`src/rtl/mem_stage_pkg.sv`:
```
// Shared definitions for the MEM pipeline stage: access-size encodings,
// FSM state type and the hard-wired zero register index.
package mem_stage_pkg;

    localparam logic [1:0] MEM_SIZE_B = 2'b00;
    localparam logic [1:0] MEM_SIZE_H = 2'b01;
    localparam logic [1:0] MEM_SIZE_W = 2'b10;

    localparam logic [4:0] REG_ZERO = 5'd0;

    typedef enum logic {
        IDLE = 1'b0,
        BUSY = 1'b1
    } mem_state_t;

endpackage

```
`src/rtl/mem_stage_align.sv`:
```
// Combinational lane logic: store byte enables / lane replication, misalign
// detection, and load lane select with sign or zero extension.
module mem_align
    import mem_stage_pkg::*;
(
    input  logic [1:0]  size,
    input  logic [1:0]  addr_lo,
    input  logic [31:0] store_data,
    output logic [3:0]  be,
    output logic [31:0] wdata,
    output logic        misalign,
    input  logic [1:0]  ld_size,
    input  logic [1:0]  ld_addr_lo,
    input  logic        ld_unsigned,
    input  logic [31:0] rdata,
    output logic [31:0] load_data
);

    logic [7:0]  ld_byte;
    logic [15:0] ld_half;

    always_comb begin
        be       = 4'b1111;
        wdata    = store_data;
        misalign = 1'b0;
        case (size)
            MEM_SIZE_B: begin
                be    = 4'b0001 << addr_lo;
                wdata = {4{store_data[7:0]}};
            end
            MEM_SIZE_H: begin
                be       = 4'b0011 << {addr_lo[1], 1'b0};
                wdata    = {2{store_data[15:0]}};
                misalign = addr_lo[0];
            end
            // Reserved encoding behaves as a word access.
            default: begin
                be       = 4'b1111;
                wdata    = store_data;
                misalign = (addr_lo != 2'b00);
            end
        endcase
    end

    always_comb begin
        ld_byte = rdata[7:0];
        case (ld_addr_lo)
            2'd0:    ld_byte = rdata[7:0];
            2'd1:    ld_byte = rdata[15:8];
            2'd2:    ld_byte = rdata[23:16];
            default: ld_byte = rdata[31:24];
        endcase
        ld_half = ld_addr_lo[1] ? rdata[31:16] : rdata[15:0];

        case (ld_size)
            MEM_SIZE_B: load_data = ld_unsigned ? {24'd0, ld_byte}
                                                : {{24{ld_byte[7]}}, ld_byte};
            MEM_SIZE_H: load_data = ld_unsigned ? {16'd0, ld_half}
                                                : {{16{ld_half[15]}}, ld_half};
            default:    load_data = rdata;
        endcase
    end

endmodule

```
`src/rtl/mem_stage.sv`:
```
// MEM pipeline stage: latches EXEC results, runs data-memory accesses over a
// req/ack handshake with a bounded wait, and emits registered WB results.
module mem_stage
    import mem_stage_pkg::*;
#(
    parameter int unsigned ADDR_W   = 32,
    parameter int unsigned MAX_WAIT = 255
) (
    input  logic              clk,
    input  logic              rst_n,
    input  logic              ex_valid,
    output logic              ex_ready,
    input  logic [31:0]       ex_alu_result,
    input  logic [31:0]       ex_store_data,
    input  logic              ex_mem_read,
    input  logic              ex_mem_write,
    input  logic [1:0]        ex_mem_size,
    input  logic              ex_mem_unsigned,
    input  logic              ex_reg_write,
    input  logic [4:0]        ex_write_reg,
    output logic              dmem_req,
    output logic              dmem_we,
    output logic [ADDR_W-1:0] dmem_addr,
    output logic [31:0]       dmem_wdata,
    output logic [3:0]        dmem_be,
    input  logic              dmem_ack,
    input  logic [31:0]       dmem_rdata,
    output logic              wb_valid,
    output logic              wb_reg_write,
    output logic [4:0]        wb_write_reg,
    output logic [31:0]       wb_write_data,
    output logic              exc_misalign,
    output logic              exc_bus
);

    localparam int unsigned CNT_W = $clog2(MAX_WAIT + 1);

    mem_state_t state, state_nxt;
    logic [CNT_W-1:0] wait_cnt;

    logic        ld_is_load;
    logic        ld_unsigned;
    logic        ld_reg_write;
    logic [1:0]  ld_size;
    logic [1:0]  ld_addr_lo;
    logic [4:0]  ld_write_reg;

    logic [3:0]  al_be;
    logic [31:0] al_wdata;
    logic        al_misalign;
    logic [31:0] al_load_data;

    logic accept;
    logic is_mem;
    logic timeout;

    assign accept  = ex_valid & ex_ready;
    assign is_mem  = ex_mem_read | ex_mem_write;
    assign timeout = (state == BUSY) & ~dmem_ack & (wait_cnt == CNT_W'(MAX_WAIT - 1));

    mem_align u_align (
        .size        (ex_mem_size),
        .addr_lo     (ex_alu_result[1:0]),
        .store_data  (ex_store_data),
        .be          (al_be),
        .wdata       (al_wdata),
        .misalign    (al_misalign),
        .ld_size     (ld_size),
        .ld_addr_lo  (ld_addr_lo),
        .ld_unsigned (ld_unsigned),
        .rdata       (dmem_rdata),
        .load_data   (al_load_data)
    );

    always_ff @(posedge clk or negedge rst_n) begin
        if (!rst_n) state <= IDLE;
        else        state <= state_nxt;
    end

    always_comb begin
        state_nxt = state;
        case (state)
            IDLE:    if (accept && is_mem && !al_misalign) state_nxt = BUSY;
            BUSY:    if (dmem_ack || timeout)              state_nxt = IDLE;
            default: state_nxt = IDLE;
        endcase
    end

    always_comb begin
        ex_ready = (state == IDLE);
    end

    always_ff @(posedge clk or negedge rst_n) begin
        if (!rst_n) begin
            wait_cnt      <= '0;
            dmem_req      <= 1'b0;
            dmem_we       <= 1'b0;
            dmem_addr     <= '0;
            dmem_wdata    <= '0;
            dmem_be       <= '0;
            ld_is_load    <= 1'b0;
            ld_unsigned   <= 1'b0;
            ld_reg_write  <= 1'b0;
            ld_size       <= '0;
            ld_addr_lo    <= '0;
            ld_write_reg  <= '0;
            wb_valid      <= 1'b0;
            wb_reg_write  <= 1'b0;
            wb_write_reg  <= '0;
            wb_write_data <= '0;
            exc_misalign  <= 1'b0;
            exc_bus       <= 1'b0;
        end else begin
            wb_valid     <= 1'b0;
            wb_reg_write <= 1'b0;
            exc_misalign <= 1'b0;
            exc_bus      <= 1'b0;
            case (state)
                IDLE: begin
                    if (accept) begin
                        wb_write_reg <= ex_write_reg;
                        if (!is_mem) begin
                            wb_valid      <= 1'b1;
                            wb_reg_write  <= ex_reg_write && (ex_write_reg != REG_ZERO);
                            wb_write_data <= ex_alu_result;
                        end else if (al_misalign) begin
                            wb_valid      <= 1'b1;
                            exc_misalign  <= 1'b1;
                            wb_write_data <= ex_alu_result;
                        end else begin
                            dmem_req     <= 1'b1;
                            dmem_we      <= ~ex_mem_read;
                            dmem_addr    <= {ex_alu_result[ADDR_W-1:2], 2'b00};
                            dmem_wdata   <= al_wdata;
                            dmem_be      <= ex_mem_read ? 4'b1111 : al_be;
                            ld_is_load   <= ex_mem_read;
                            ld_unsigned  <= ex_mem_unsigned;
                            ld_reg_write <= ex_reg_write;
                            ld_size      <= ex_mem_size;
                            ld_addr_lo   <= ex_alu_result[1:0];
                            ld_write_reg <= ex_write_reg;
                            wait_cnt     <= '0;
                        end
                    end
                end
                BUSY: begin
                    // Returning to IDLE on completion blocks a second pulse for this op.
                    if (dmem_ack) begin
                        dmem_req      <= 1'b0;
                        wb_valid      <= 1'b1;
                        wb_reg_write  <= ld_is_load && ld_reg_write && (ld_write_reg != REG_ZERO);
                        wb_write_reg  <= ld_write_reg;
                        wb_write_data <= ld_is_load ? al_load_data : '0;
                    end else if (timeout) begin
                        dmem_req      <= 1'b0;
                        wb_valid      <= 1'b1;
                        exc_bus       <= 1'b1;
                        wb_write_reg  <= ld_write_reg;
                        wb_write_data <= '0;
                    end else begin
                        wait_cnt <= wait_cnt + CNT_W'(1);
                    end
                end
                default: ;
            endcase
        end
    end

endmodule

```
`config.mk`:
```
export PLATFORM = asap7
export DESIGN_NAME = mem_stage
export DESIGN_NICKNAME = d
export VERILOG_FILES = /design/src/rtl/mem_stage_pkg.sv /design/src/rtl/mem_stage_align.sv /design/src/rtl/mem_stage.sv
export SDC_FILE = /design/constraint.sdc
export NUM_CORES = 1
export LEC_CHECK = 0
export BUFFER_PORTS_ARGS = -buffer_cell BUFx3_ASAP7_75t_R
export CAP_MARGIN = 40
export CORE_MARGIN = 1
export CORE_UTILIZATION = 58
export CORNER = TC
export CTS_CLUSTER_DIAMETER = 10
export DETAILED_ROUTE_END_ITERATION = 10
export GPL_TIMING_DRIVEN = 0
export PLACE_DENSITY = 0.87
export SLEW_MARGIN = 15
export SYNTH_ARGS = -nofsm -noshare
export SYNTH_HDL_FRONTEND = slang
export SYNTH_SLANG_ARGS = --single-unit
```
`constraint.sdc`:
```
# times in ps, capacitances in fF
create_clock -name clk -period 520 [get_ports clk]
set_clock_uncertainty 20 [all_clocks]
set_input_delay 0 -clock clk [delete_from_list [all_inputs] [get_ports clk]]
set_output_delay 0 -clock clk [all_outputs]
set_load 5 [all_outputs]
```
Yosys cells after proc, flatten, opt, wreduce, memory -nomap -nowiden
Index checks and enable logic that the tools add are counted.
- input port bits: 111
- flip-flop bits (word level): 130
- logic and storage cells: 110
- output and inout port bits: 112
- mux-type cells: 50
- add/subtract/negate cells: 1
- equality and inequality tests: 12
- reduce and logical (&&, ||, !) cells: 18
- bitwise operators: 8
- shifts and indexed selects: 2
- operators by type and width (cell ; number):
    2-to-1 mux 32 bit ; 8
    case mux 32 bit (2 select lines) ; 3
    2-to-1 mux 8 bit ; 5
    case mux 8 bit (3 select lines) ; 1
    2-to-1 mux 1 bit ; 20
    2-to-1 mux 16 bit ; 1
    case mux 8 bit (2 select lines) ; 1
    2-to-1 mux 5 bit ; 3
    case mux 1 bit (2 select lines) ; 5
    case mux 5 bit (2 select lines) ; 1
    nonzero test 5 bit ; 2
    adder 8 x 1 -> 8 bit, second input constant ; 1
    equality test 8 bit, second input constant ; 1
    case mux 4 bit (2 select lines) ; 1
    AND reduction 4 bit ; 2
    equality test 2 x 1 -> 1 bit, second input constant ; 3
    zero test 2 bit ; 3
    inequality test 2 bit, second input constant ; 3
    logical AND 1 bit ; 5
    AND reduction 5 bit ; 1
    2-to-1 mux 4 bit ; 1
    inequality test 2 x 1 -> 1 bit, second input constant ; 2
    inverter 1 bit ; 4
    left shift 1 x 2 -> 4 bit, first input constant ; 1
    other kinds (11) ; 13

Logic depth before layout (Yosys ltp)
Gate-level depths: netlist (run 1).
- word-level depth: 7
- mapped depth: 8
- mapped depth without buffers: 5

Modules after synthesis
From an unflattened synthesis (run 1), not the netlist that was laid out.
- cells, all modules: 813
- area, all modules: 108.796 sq um
- by module, submodules not included (module ; cells an instance ; area an instance (sq um) ; instances ; sequential area each (sq um)):
    mem_stage ; 622 ; 90.775 ; 1 ; 49.280
    mem_align ; 191 ; 18.021 ; 1 ; 0.000

Least setup slack after synthesis (run 1)
OpenSTA, ideal clock, no wires.
- path kind: flip-flop to flip-flop
- start: register wait_cnt[2]
- end: register wb_write_data[29]
- data arrival time: 288.9 ps
- path buffers: 1
- path slack: 189.2 ps
- stages on the path, launching flop included: 7
- period minus slack after synthesis: 330.8 ps
- data required time: 478.1 ps
- setup time: 21.9 ps
- path through: DFFASRHQNx1 OR4x1 OR5x1 AO21x2 NAND2x2 BUFx6f AO33x2
- longest elaborated chain between the ends: 4
- RTL lines (what ; line ; RTL):
    from (decl) ; mem_stage.sv:39 ; logic [CNT_W-1:0] wait_cnt;
    from (signal assigned) ; mem_stage.sv:161 ; wait_cnt <= wait_cnt + CNT_W'(1);
    equality test 8 bit ; mem_stage.sv:59 ; assign timeout = (state == BUSY) & ~dmem_ack & (wait_cnt == CNT_W'(MAX_WAIT - 1));
    bitwise AND 1 bit ; mem_stage.sv:59 ;
    inequality test 3 x 2 -> 1 bit (no source line) ; n/a ;
    AND reduction 3 bit (no source line) ; n/a ;
    to (signal assigned) ; mem_stage.sv:125 ; wb_write_data <= ex_alu_result;
    to (signal assigned) ; mem_stage.sv:129 ; wb_write_data <= ex_alu_result;
    to (signal assigned) ; mem_stage.sv:153 ; wb_write_data <= ld_is_load ? al_load_data : '0;
    to (decl) ; mem_stage.sv:31 ; output logic [31:0] wb_write_data,
Every way passes these cells.
A chain may end at the register's enable or synchronous reset.

Final worst setup path (run 1)
- start: register ld_size[1]
- end: register wb_write_data[7]
- longest elaborated chain between the ends: 5
- elaborated cells between the ends (all ways): 6
- classes of those cells: eq/ne (1); mux (4); reduce/logical (1)
- RTL lines (what ; line ; RTL):
    from (decl) ; mem_stage.sv:44 ; logic [1:0] ld_size;
    from (signal assigned) ; mem_stage.sv:139 ; ld_size <= ex_mem_size;
    equality test 2 x 1 -> 1 bit or zero test 2 bit (tied branches) ; mem_stage_align.sv:55 ; case (ld_size)
    case mux 32 bit (2 select lines) * ; mem_stage_align.sv:55 ;
    2-to-1 mux 32 bit * ; mem_stage.sv:153 ;
    2-to-1 mux 32 bit * ; mem_stage.sv:148 ; if (dmem_ack) begin
    case mux 32 bit (2 select lines) * ; mem_stage.sv:118 ; case (state)
Every way passes the cells marked *; elsewhere a longest branch is shown, timed or not.

==> summary.txt, run 1 <==
Outcome
  • Status: finished with violations
  • Failing checks: negative hold slack

Place
  • Final HPWL DP: 2201 um
  • IO buf count: 219
  • RD Place Congestion: 0.6100
  • Placed cells: 1223

Synthesis
  • Main combinational cell family by area after synthesis: compound AO/OA/AOI/OAI gates
  • Post-Syn Area: 105.9 um^2
  • Netlist cell types: 32
  • Yosys warning count: 1
  • Xor/xnor share of the synthesized area: 0.4545%
  • Fraction of the mapped netlist area in adder cells: 0%
  • Compound-Gate Fraction of Synth Area: 27.78%
  • Synth top area share: 46.55%
  • Share of flip-flops with an asynchronous set or reset: 100.0%
  • Top cell type by total area after synthesis: DFFASRHQNx1
  • Mapped Cells: 774
  • Syn avg cell area: 0.1368 um^2
  • Most common cell in the netlist: INVx1
  • Synth Register Bits: 130
  • Primary FF master, synth: DFFASRHQNx1
  • Top post-synthesis cells by area: DFFASRHQNx1 (47%), AO21x1 (6.6%), INVx1 (6.0%)
  • Commonest cells in the netlist: INVx1 (145), DFFASRHQNx1 (130), AO21x1 (80), AND2x2 (65), NAND2x1 (52)
  • Area share of and/or/nand/nor cells after synthesis: 15.00%
  • Post-synthesis sequential area ratio: 46.55%

Floorplan
  • Die width: 15.51 um
  • Initial Utilization: 59.51%
  • Full die area: 240.6 um^2
  • Core area: 177.9 um^2
  • Core Rows: 49
  • Die height: 15.51 um
  • Ports: 223

Critical path
  • Setup crit start: ld_size[1]
  • Largest stage delay on the critical path: 86 ps
  • Crit path required time: 577 ps
  • Critical Path End Type: flop
  • Reg2reg setup slack: 122 ps
  • Crit path max-delay cell type: DFFASRHQNx1
  • FF-to-FF Start: ld_size[1]
  • R2R depth: 9
  • Worst setup SP type: flop
  • Critical path arrival: 456 ps
  • Critical path cell sequence: NAND2x1 > NOR2x1 > AO22x1 > BUFx2 > BUFx2 > OA22x2 > BUFx2 > AO21x1 > BUFx2
  • Crit path max fanout: 10
  • Setup CP Type: reg2reg
  • Most Frequent Cell on Critical Path: BUFx2

Detailed routing
  • WL/cell: 2.916 um
  • Vias per cell: 7.837
  • Antenna viol nets, final: 0
  • Drt drc: 0
  • WL final: 5042 um
  • Vias: 13550
  • Drt first pass iters: 4
  • Iteration-0 DRC Markers: 708

CTS
  • Root buf cell: BUFx4
  • Clk sinks: 130
  • CTS tree: built
  • H-tree levels: 4
  • Clock Path Buffers: 2
  • Clk slew on worst S/H paths: 18 ps
  • Clk Latency, worst-skew pair: 86 ps
  • # Post-CTS Setup Buffers: 0
  • # hold bufs at CTS: 254
  • Resize count post-CTS: 0
  • CTS Buf Count: 17

STA
  • Setup violators final: 0
  • RSZ-0062 raised after global routing: no
  • Setup TNS: 0 ps
  • Period utilisation layout: 76.56%
  • Fmax: 2.512 GHz
  • Time the worst path needs with I/O delays and setup: 398.1 ps
  • Slew @ Worst Pin: 225.4 ps
  • Rel. slew slack: 29.56%
  • Final Hold Vio Count: 1
  • Hold Slack: -0.7003 ps
  • Max-slew violations: 0

Job
  • # Max-Cap Violations: 0

GRT
  • Grt total ovfl: 0
  • Most used routing layer: M3
  • GR Util All Layers: 17.29%
  • M3 Use GR: 35.99%
  • Grt M4 use: 5.065%
  • Largest net degree at the start of global routing: 49
  • First-pass GRT wire length: 5262 um
  • Vias in the first global route: 10000
  • M2 Usage GRT: 35.81%

Hold path
  • Min-Delay Startpoint: ex_store_data[0]
  • Worst hold path class: in2reg
  • Cell depth of the worst hold path: 7

Finish
  • Fraction of layout cells with a size suffix above 1: 58.74%
  • Syn-to-layout area delta: 64.39%
  • Final std cells w/o fill: 1729
  • Utilization after layout: 97.83%
  • Number of diodes: 0
  • Regs by FF count: dmem_wdata (32), wb_write_data (32), dmem_addr (30)
  • Final net count: 1729

Power
  • Peak supply drop: 3114 uV
  • Pwr Density: 8208 nW/um^2
  • Pleak: 142.5 nW
-- worst max-delay path: cells and delay by family, from the launching register on --
kind / cells / cell delay [ps]
compound gates: 3 / 92
buf+inv: 4 / 109
flops: 1 / 86
simple gates: 2 / 79
-- layout by cell type, fill, tap and decap left out, types with 23 or more instances in the layout --
| cell | Yosys | final |
|---|---|---|
| AND3x1 | 23 | 23 |
| AND2x2 | 65 | 65 |
| BUFx3 | 1 | 219 |
| AO21x1 | 80 | 80 |
| OA211x2 | 27 | 27 |
| BUFx2 | 47 | 521 |
| INVx1 | 145 | 145 |
| NAND2x1 | 52 | 52 |
| DFFASRHQNx1 | 130 | 130 |
| AOI21x1 | 38 | 38 |
| TIEHIx1 | 1 | 130 |
| OA21x2 | 47 | 47 |
-- metrics by stage --
step           power [mW]  setup WS (ps)  hold slack, ps  area (um^2)
5_1_grt             1.443          122.7          -1.075        174.0
4_1_cts             1.296          163.0          -66.20        158.0
6_report            1.428          121.9         -0.7003        174.0
3_3_place_gp       0.9358          170.1           8.623        133.6
2_1_floorplan      0.7690          189.2          -41.16        111.6
3_5_place_dp       0.9425          166.4           1.599        134.5
-- final cells by class --
type                            instances  area [um^2]
Timing Repair Buffer                  695        54.60
Clock inverter                         13        1.239
Tap cell                               98        2.858
Buffer                                 54        4.389
Sequential cell                       130        49.28
Fill cell                             194        3.864
Clock buffer                           19        3.776
Multi-Input combinational cell        443        45.77
Tie cell                              132        5.774
Inverter                              145        6.342
-- worst paths after layout --
check                              endpoint
max                        wb_write_data[7]
min                           dmem_wdata[0]
max reg2reg                wb_write_data[7]
min reg2reg                      dmem_be[0]
max in group asynchronous      dmem_addr[9]
min in group asynchronous     dmem_wdata[6]
-- report_power, final --
| part | leakage, nW | internal [mW] | switching [mW] |
|---|---|---|---|
| Sequential | 22.4 | 0.357 | 0.0509 |
| Clock | 7.15 | 0.164 | 0.149 |
| Combinational | 113 | 0.325 | 0.383 |
| Total | 142 | 0.845 | 0.583 |
-- per-layer routing --
metal | routed length [um] | part of all wire, %
M3 | 2483 | 49
M7 | 0 | 0
M5 | 485 | 9.6
M4 | 994 | 20
M6 | 21 | 0.42
M2 | 1057 | 21
-- cell families after synthesis --
kind of cell              count (synthesis)
and+or+nand+nor                         178
other                                     2
buffers and inverters                   199
DFF                                     130
xor gates and xnor gates                  3
AOI/OAI and AO/OA                       262
Power figures use the tool's default switching activity.
==> run 2, diff against run 1 <==
--- a/config.mk
+++ b/config.mk
@@ -8,12 +8,12 @@
 export BUFFER_PORTS_ARGS = -buffer_cell BUFx3_ASAP7_75t_R
 export CAP_MARGIN = 40
 export CORE_MARGIN = 1
-export CORE_UTILIZATION = 58
+export CORE_UTILIZATION = 49
 export CORNER = TC
 export CTS_CLUSTER_DIAMETER = 10
 export DETAILED_ROUTE_END_ITERATION = 10
 export GPL_TIMING_DRIVEN = 0
-export PLACE_DENSITY = 0.87
+export PLACE_DENSITY = 0.79
 export SLEW_MARGIN = 15
 export SYNTH_ARGS = -nofsm -noshare
 export SYNTH_HDL_FRONTEND = slang
==> constraint.sdc (replaced) <==
# times in ps, capacitances in fF
create_clock -name clk -period 350 [get_ports clk]
set_clock_uncertainty 20 [all_clocks]
set_input_delay 0 -clock clk [delete_from_list [all_inputs] [get_ports clk]]
set_output_delay 0 -clock clk [all_outputs]
set_load 5 [all_outputs]
==> summary.txt, run 2 (synthesized netlist as in run 1, its figures left out) <==
GRT
  • GR Util All Layers: 14.32% (was 17.29%)
  • Largest net degree at the start of global routing: 52 (was 49)
  • Vias in the first global route: 9779 (was 10000)
  • First-pass GRT wire length: 5092 um (was 5262 um)
  • Grt total ovfl: 0 (unchanged)

Critical path
  • Critical Path End Type: flop (unchanged)
  • Largest stage delay on the critical path: 76 ps (was 86 ps)
  • Worst setup SP type: flop (unchanged)
  • Crit path required time: 395 ps (was 577 ps)
  • Setup CP Type: reg2reg (unchanged)
  • Crit path max-delay cell type: DFFASRHQNx1 (unchanged)
  • Critical path cell sequence: NAND2x1 > OR3x1 > BUFx2 > BUFx2 > AO21x1 > BUFx2 (was NAND2x1 > NOR2x1 > AO22x1 > BUFx2 > BUFx2 > OA22x2 > BUFx2 > AO21x1 > BUFx2)
  • Most Frequent Cell on Critical Path: BUFx2 (unchanged)
  • Crit path max fanout: 10 (unchanged)
  • Critical path arrival: 391 ps (was 456 ps)

Power
  • Pleak: 142.1 nW (was 142.5 nW)
  • Power after layout: 2.031 mW (was 1.428 mW)
  • Clock Power Share: 22.6% (was 21.9%)
  • Psw: 0.7764 mW (was 0.5829 mW)
  • Peak supply drop: 4290 uV (was 3114 uV)
  • Int Pwr: 1.255 mW (was 0.8453 mW)
  • Pwr Density: 11670 nW/um^2 (was 8208 nW/um^2)
  • Sw frac: 38.22% (was 40.81%)
  • Share of power burned in registers: 29.2% (was 28.6%)
  • Logic pwr share: 48.1% (was 49.5%)

Detailed routing
  • Iteration-0 DRC Markers: 415 (was 708)
  • WL M4: 678 um (was 994 um)
  • Antenna viol nets, final: 0 (unchanged)
  • Drt first pass iters: 4 (unchanged)
  • Drt drc: 0 (unchanged)
  • WL final: 4066 um (was 5042 um)
  • Uppermost layer routed: M5 (was M6)
  • WL M3: 2060 um (was 2483 um)
  • WL/cell: 2.348 um (was 2.916 um)
  • M2 WL: 1053 um (was 1057 um)
  • Vias: 12140 (was 13550)
  • Vias per cell: 7.010 (was 7.837)

Finish
  • Most frequent cells in the layout: BUFx2 (515), BUFx3 (222), INVx1 (145) (was BUFx2 (521), BUFx3 (219), INVx1 (145))
  • Regs by FF count: dmem_wdata (32), wb_write_data (32), dmem_addr (30) (unchanged)
  • Utilization after layout: 81.60% (was 97.83%)
  • Final net count: 1723 (was 1729)
  • Commonest non-fill, non-tap cell in the layout: BUFx2 (unchanged)
  • Syn-to-layout area delta: 64.47% (was 64.39%)
  • Fillers: 751 (was 194)
  • Fraction of layout cells with a size suffix above 1: 58.62% (was 58.74%)
  • Register area: 49.28 um^2 (unchanged)
  • Area of the multi-input gates: 45.90 um^2 (was 45.77 um^2)
  • Number of diodes: 0 (unchanged)

CTS
  • CTS Buf Count: 17 (unchanged)
  • Clk slew on worst S/H paths: 16 ps (was 18 ps)
  • Clk Latency, worst-skew pair: 84 ps (was 86 ps)
  • Clk sinks: 130 (unchanged)
  • Root buf cell: BUFx4 (unchanged)
  • H-tree levels: 4 (unchanged)
  • CTS tree: built (unchanged)
  • Clock Path Buffers: 2 (unchanged)

Floorplan
  • Core area: 213.4 um^2 (was 177.9 um^2)
  • Initial Utilization: 49.62% (was 59.51%)
  • Die width: 16.70 um (was 15.51 um)
  • Full die area: 278.8 um^2 (was 240.6 um^2)
  • Die height: 16.70 um (was 15.51 um)
  • Ports: 223 (unchanged)
  • Core Rows: 54 (was 49)

Hold path
  • Worst hold path class: in2reg (unchanged)

STA
  • Time the worst path needs with I/O delays and setup: 345.4 ps (was 398.1 ps)
  • Period utilisation layout: 98.69% (was 76.56%)
  • Max-slew violations: 0 (unchanged)
  • Setup violators final: 0 (unchanged)
  • Slew @ Worst Pin: 188.0 ps (was 225.4 ps)
  • Setup TNS: 0 ps (unchanged)
  • Fmax: 2.895 GHz (was 2.512 GHz)
  • Hold Slack: 2.501 ps (was -0.7003 ps)
  • Rel. slew slack: 41.23% (was 29.56%)
  • Final Hold Vio Count: 0 (was 1)

Outcome
  • Status: finished clean (was finished with violations)

Job
  • # Max-Cap Violations: 0 (unchanged)

Place
  • Final HPWL DP: 2254 um (was 2201 um)
  • IO buf count: 219 (unchanged)
  • RD Place Congestion: 0.5874 (was 0.6100)
[run 2: cell count changes in the layout (fill, tap and decap cells not counted), sizes merged]
cell | before | now
INV | 158 | 151
[run 2: final timing paths]
kind                       slack, ps              to         startpoint  cells past startpoint
min in group asynchronous          9   dmem_addr[14]              rst_n                      6
max reg2reg                        5   dmem_addr[17]              state                      6
min reg2reg                       38  dmem_wdata[19]     dmem_wdata[19]                      1
max                                5   dmem_addr[17]              state                      6
min                                3  dmem_wdata[20]  ex_store_data[20]                      8
max in group asynchronous        165  dmem_wdata[13]              rst_n                      7
[run 2: area by class of cell]
type	instances	share of cell area, %
timing repair buffer	690	31.18
sequential	130	28.30
multi-input combinational	443	26.36
inverter	145	3.643
tie	132	3.316
clock buffer	25	2.613
buffer	53	2.479
tap	108	1.809
clock inverter	6	0.3015
[run 2: repair_timing]
action | in CTS | in global routing
endpoints found under the setup margin | 14 | 30
setup buffers | 3 | 0
endpoints found under the hold margin | 258 | 85
pin swaps | 1 | 0
gates resized for setup | 0 | 1
hold buffers | 256 | 210
[run 2: worst max-delay path, delay by kind of cell (launching register included)]
kind                   cells  cell delay (ps)
DFF                        1               76
and+or+nand+nor            2               94
AOI/OAI and AO/OA          1               28
buffers and inverters      3              104
[run 2: layer usage]
metal,vias up,track usage [%]
M5,0,5.077
M7,-,0
M3,1552,29.89
M2,6122,30.74
M6,0,0
M1,4170,-
M4,297,4.426
[run 2: through the flow]
stage | worst slack [ps] | area [um^2] | cells
after floorplan | 19.21 | 111.6 | 904
after detailed placement | -2.634 | 134.7 | 1233
after global routing | -1.531 | 174.1 | 1732
after CTS | 6.848 | 158.7 | 1523
final | 4.569 | 174.1 | 1732
after global placement | -0.4244 | 133.9 | 1231
[run 2: power groups by stage]
stage	clock network, mW	registers, mW	logic, mW
floorplan	0	0.590	0.553
global placement	0	0.597	0.796
detailed placement	0	0.598	0.804
CTS	0.454	0.588	0.884
global route	0.471	0.597	1.00
finish	0.460	0.593	0.978
==> run 3, diff against run 2 <==
--- a/config.mk
+++ b/config.mk
@@ -7,13 +7,15 @@
 export LEC_CHECK = 0
 export BUFFER_PORTS_ARGS = -buffer_cell BUFx3_ASAP7_75t_R
 export CAP_MARGIN = 40
+export CELL_PAD_IN_SITES_DETAIL_PLACEMENT = 1
+export CELL_PAD_IN_SITES_GLOBAL_PLACEMENT = 1
 export CORE_MARGIN = 1
-export CORE_UTILIZATION = 49
+export CORE_UTILIZATION = 38
 export CORNER = TC
 export CTS_CLUSTER_DIAMETER = 10
 export DETAILED_ROUTE_END_ITERATION = 10
 export GPL_TIMING_DRIVEN = 0
-export PLACE_DENSITY = 0.79
+export PLACE_DENSITY_LB_ADDON = 0.1
 export SLEW_MARGIN = 15
 export SYNTH_ARGS = -nofsm -noshare
 export SYNTH_HDL_FRONTEND = slang
==> summary.txt, run 3 (synthesized netlist as in run 1, its figures left out) <==
Hold path
  • Worst hold path class: in2async (was in2reg)

STA
  • Max-slew violations: 0 (unchanged)
  • Setup violators final: 2 (was 0)
  • Slew @ Worst Pin: 112.0 ps (was 188.0 ps)
  • Setup TNS: -2.486 ps (was 0 ps)
  • Fmax: 2.840 GHz (was 2.895 GHz)
  • Time the worst path needs with I/O delays and setup: 352.2 ps (was 345.4 ps)
  • Final Hold Vio Count: 0 (unchanged)
  • Setup ws final: -2.166 ps (was 4.569 ps)
  • Period utilisation layout: 100.6% (was 98.69%)
  • Rel. slew slack: 64.99% (was 41.23%)

Critical path
  • Critical Path End Type: flop (unchanged)
  • Critical path arrival: 401 ps (was 391 ps)
  • Crit path required time: 399 ps (was 395 ps)
  • Worst setup SP type: flop (unchanged)
  • Crit path max fanout: 10 (unchanged)
  • Most Frequent Cell on Critical Path: BUFx2 (unchanged)
  • Crit path max-delay cell type: DFFASRHQNx1 (unchanged)
  • Largest stage delay on the critical path: 87 ps (was 76 ps)
  • Crit-path leading delay family: flip-flops (was buffers and inverters)
  • Setup CP Type: reg2reg (unchanged)
  • WP buf/inv: 3 (unchanged)
  • Critical path cell sequence: NAND2x2 > NOR3x2 > BUFx2 > OA211x2 > BUFx2 > AOI21x1 > BUFx2 (was NAND2x1 > OR3x1 > BUFx2 > BUFx2 > AO21x1 > BUFx2)

CTS
  • CTS Buf Count: 17 (unchanged)
  • Clk sinks: 130 (unchanged)
  • CTS tree: built (unchanged)
  • Root buf cell: BUFx4 (unchanged)
  • Clk Latency, worst-skew pair: 87 ps (was 84 ps)
  • H-tree levels: 4 (unchanged)
  • Clk slew on worst S/H paths: 20 ps (was 16 ps)
  • Clock Path Buffers: 2 (unchanged)

Power
  • Pleak: 143.6 nW (was 142.1 nW)
  • Clock Power Share: 22.7% (was 22.6%)
  • Psw: 0.8127 mW (was 0.7764 mW)
  • Logic pwr share: 48.2% (was 48.1%)
  • Sw frac: 39.80% (was 38.22%)
  • Power after layout: 2.042 mW (was 2.031 mW)
  • Int Pwr: 1.229 mW (was 1.255 mW)
  • Pwr Density: 11530 nW/um^2 (was 11670 nW/um^2)
  • Peak supply drop: 7213 uV (was 4290 uV)
  • Share of power burned in registers: 29.1% (was 29.2%)

Finish
  • Fraction of layout cells with a size suffix above 1: 59.43% (was 58.62%)
  • Regs by FF count: dmem_wdata (32), wb_write_data (32), dmem_addr (30) (unchanged)
  • Commonest non-fill, non-tap cell in the layout: BUFx2 (unchanged)
  • Utilization after layout: 64.64% (was 81.60%)
  • Post-route cell area: 177.1 um^2 (was 174.1 um^2)
  • Syn-to-layout area delta: 67.25% (was 64.47%)
  • Number of diodes: 0 (unchanged)
  • Most frequent cells in the layout: BUFx2 (542), BUFx3 (222), INVx1 (145) (was BUFx2 (515), BUFx3 (222), INVx1 (145))
  • Final net count: 1752 (was 1723)

Floorplan
  • Die height: 18.69 um (was 16.70 um)
  • Core area: 273.9 um^2 (was 213.4 um^2)
  • Core Rows: 61 (was 54)
  • Die width: 18.69 um (was 16.70 um)
  • Initial Utilization: 38.65% (was 49.62%)
  • Ports: 223 (unchanged)
  • Full die area: 349.4 um^2 (was 278.8 um^2)

Outcome
  • Failing checks: negative setup slack
  • Status: finished with violations (was finished clean)

Detailed routing
  • WL final: 4722 um (was 4066 um)
  • WL/cell: 2.659 um (was 2.348 um)
  • Drt first pass iters: 4 (unchanged)
  • Antenna viol nets, final: 0 (unchanged)
  • Vias: 12180 (was 12140)
  • Vias per cell: 6.859 (was 7.010)
  • Drt drc: 0 (unchanged)
  • Iteration-0 DRC Markers: 303 (was 415)

GRT
  • Largest net degree at the start of global routing: 61 (was 52)
  • Grt total ovfl: 0 (unchanged)
  • GR Util All Layers: 13.03% (was 14.32%)
  • Vias in the first global route: 10040 (was 9779)
  • First-pass GRT wire length: 5617 um (was 5092 um)

Job
  • # Max-Cap Violations: 0 (unchanged)

Place
  • IO buf count: 219 (unchanged)
  • Pre-CTS setup slack: -7.919 ps (was -2.634 ps)
  • RD Place Congestion: 0.6037 (was 0.5874)
  • Cell area after placement: 135.2 um^2 (was 134.7 um^2)
  • Final HPWL DP: 2532 um (was 2254 um)
[run 3: changes by cell type in the layout (fill, tap and decap cells not counted), moves of 2 or more]
cell          delta
INVx6            +3
BUFx2           +27
BUFx10           -2
CKINVDCx5p33     +2
[run 3: final timing paths]
path,endpoint,start,cells past startpoint,slack (ps)
worst max-delay path,dmem_wdata[15],state,7,-2
worst min-delay path,dmem_wdata[7],rst_n,7,0.5
worst max register to register,dmem_wdata[15],state,7,-2
worst min register to register,dmem_wdata[28],dmem_wdata[28],1,38
max in group asynchronous,dmem_addr[17],rst_n,7,252
min in group clk,dmem_wdata[28],ex_store_data[28],8,0.9
[run 3: layer usage]
layer  vias to the layer above  wire [um]  track usage [%]
M1                        4229          -                -
M2                        6696       1465            29.10
M3                        1065       2513            26.53
M4                         185        538            4.372
M5                           4        202            3.889
M6                           2          1                0
M7                           -          2                0
[run 3: final cells by class]
cell class | instances | area (um^2)
well taps | 122 | 3.558
tie cells | 132 | 5.774
clock buffers | 20 | 3.820
clock inverters | 12 | 1.604
repair buffers | 719 | 56.41
plain buffers | 53 | 4.316
multi-input cells | 443 | 45.96
fillers | 2308 | 96.87
inverters | 145 | 6.342
flip-flops and latches | 130 | 49.28
[run 3: worst register-to-register path, stage delays in order, from the launching register on]
cell         delay [ps]
DFFASRHQNx1          87
NAND2x2              46
NOR3x2               38
BUFx2                41
OA211x2              47
BUFx2                23
AOI21x1              12
BUFx2                21
[run 3: per-stage QoR]
stage          std cells  hold slack (ps)
6_report            1776           0.4948
5_1_grt             1776          0.09445
4_1_cts             1540           -63.88
3_5_place_dp        1247           -15.76
3_3_place_gp        1245            9.115
2_1_floorplan        904           -41.16
[run 3: repair_timing]
| item | in CTS | in global routing |
|---|---|---|
| endpoints found under the hold margin | 258 | 94 |
| resized for setup | 0 | 2 |
| endpoints found under the setup margin | 25 | 42 |
| hold buffers | 258 | 237 |
| setup buffers | 3 | 0 |
| pin swaps | 1 | 0 |
[run 3: power groups by stage]
stage | registers [mW] | logic, mW | clock network [mW]
final | 0.594 | 0.984 | 0.464
after global routing | 0.599 | 1.01 | 0.475
after CTS | 0.588 | 0.888 | 0.456
after detailed placement | 0.599 | 0.811 | 0
after global placement | 0.597 | 0.805 | 0
after floorplan | 0.590 | 0.553 | 0
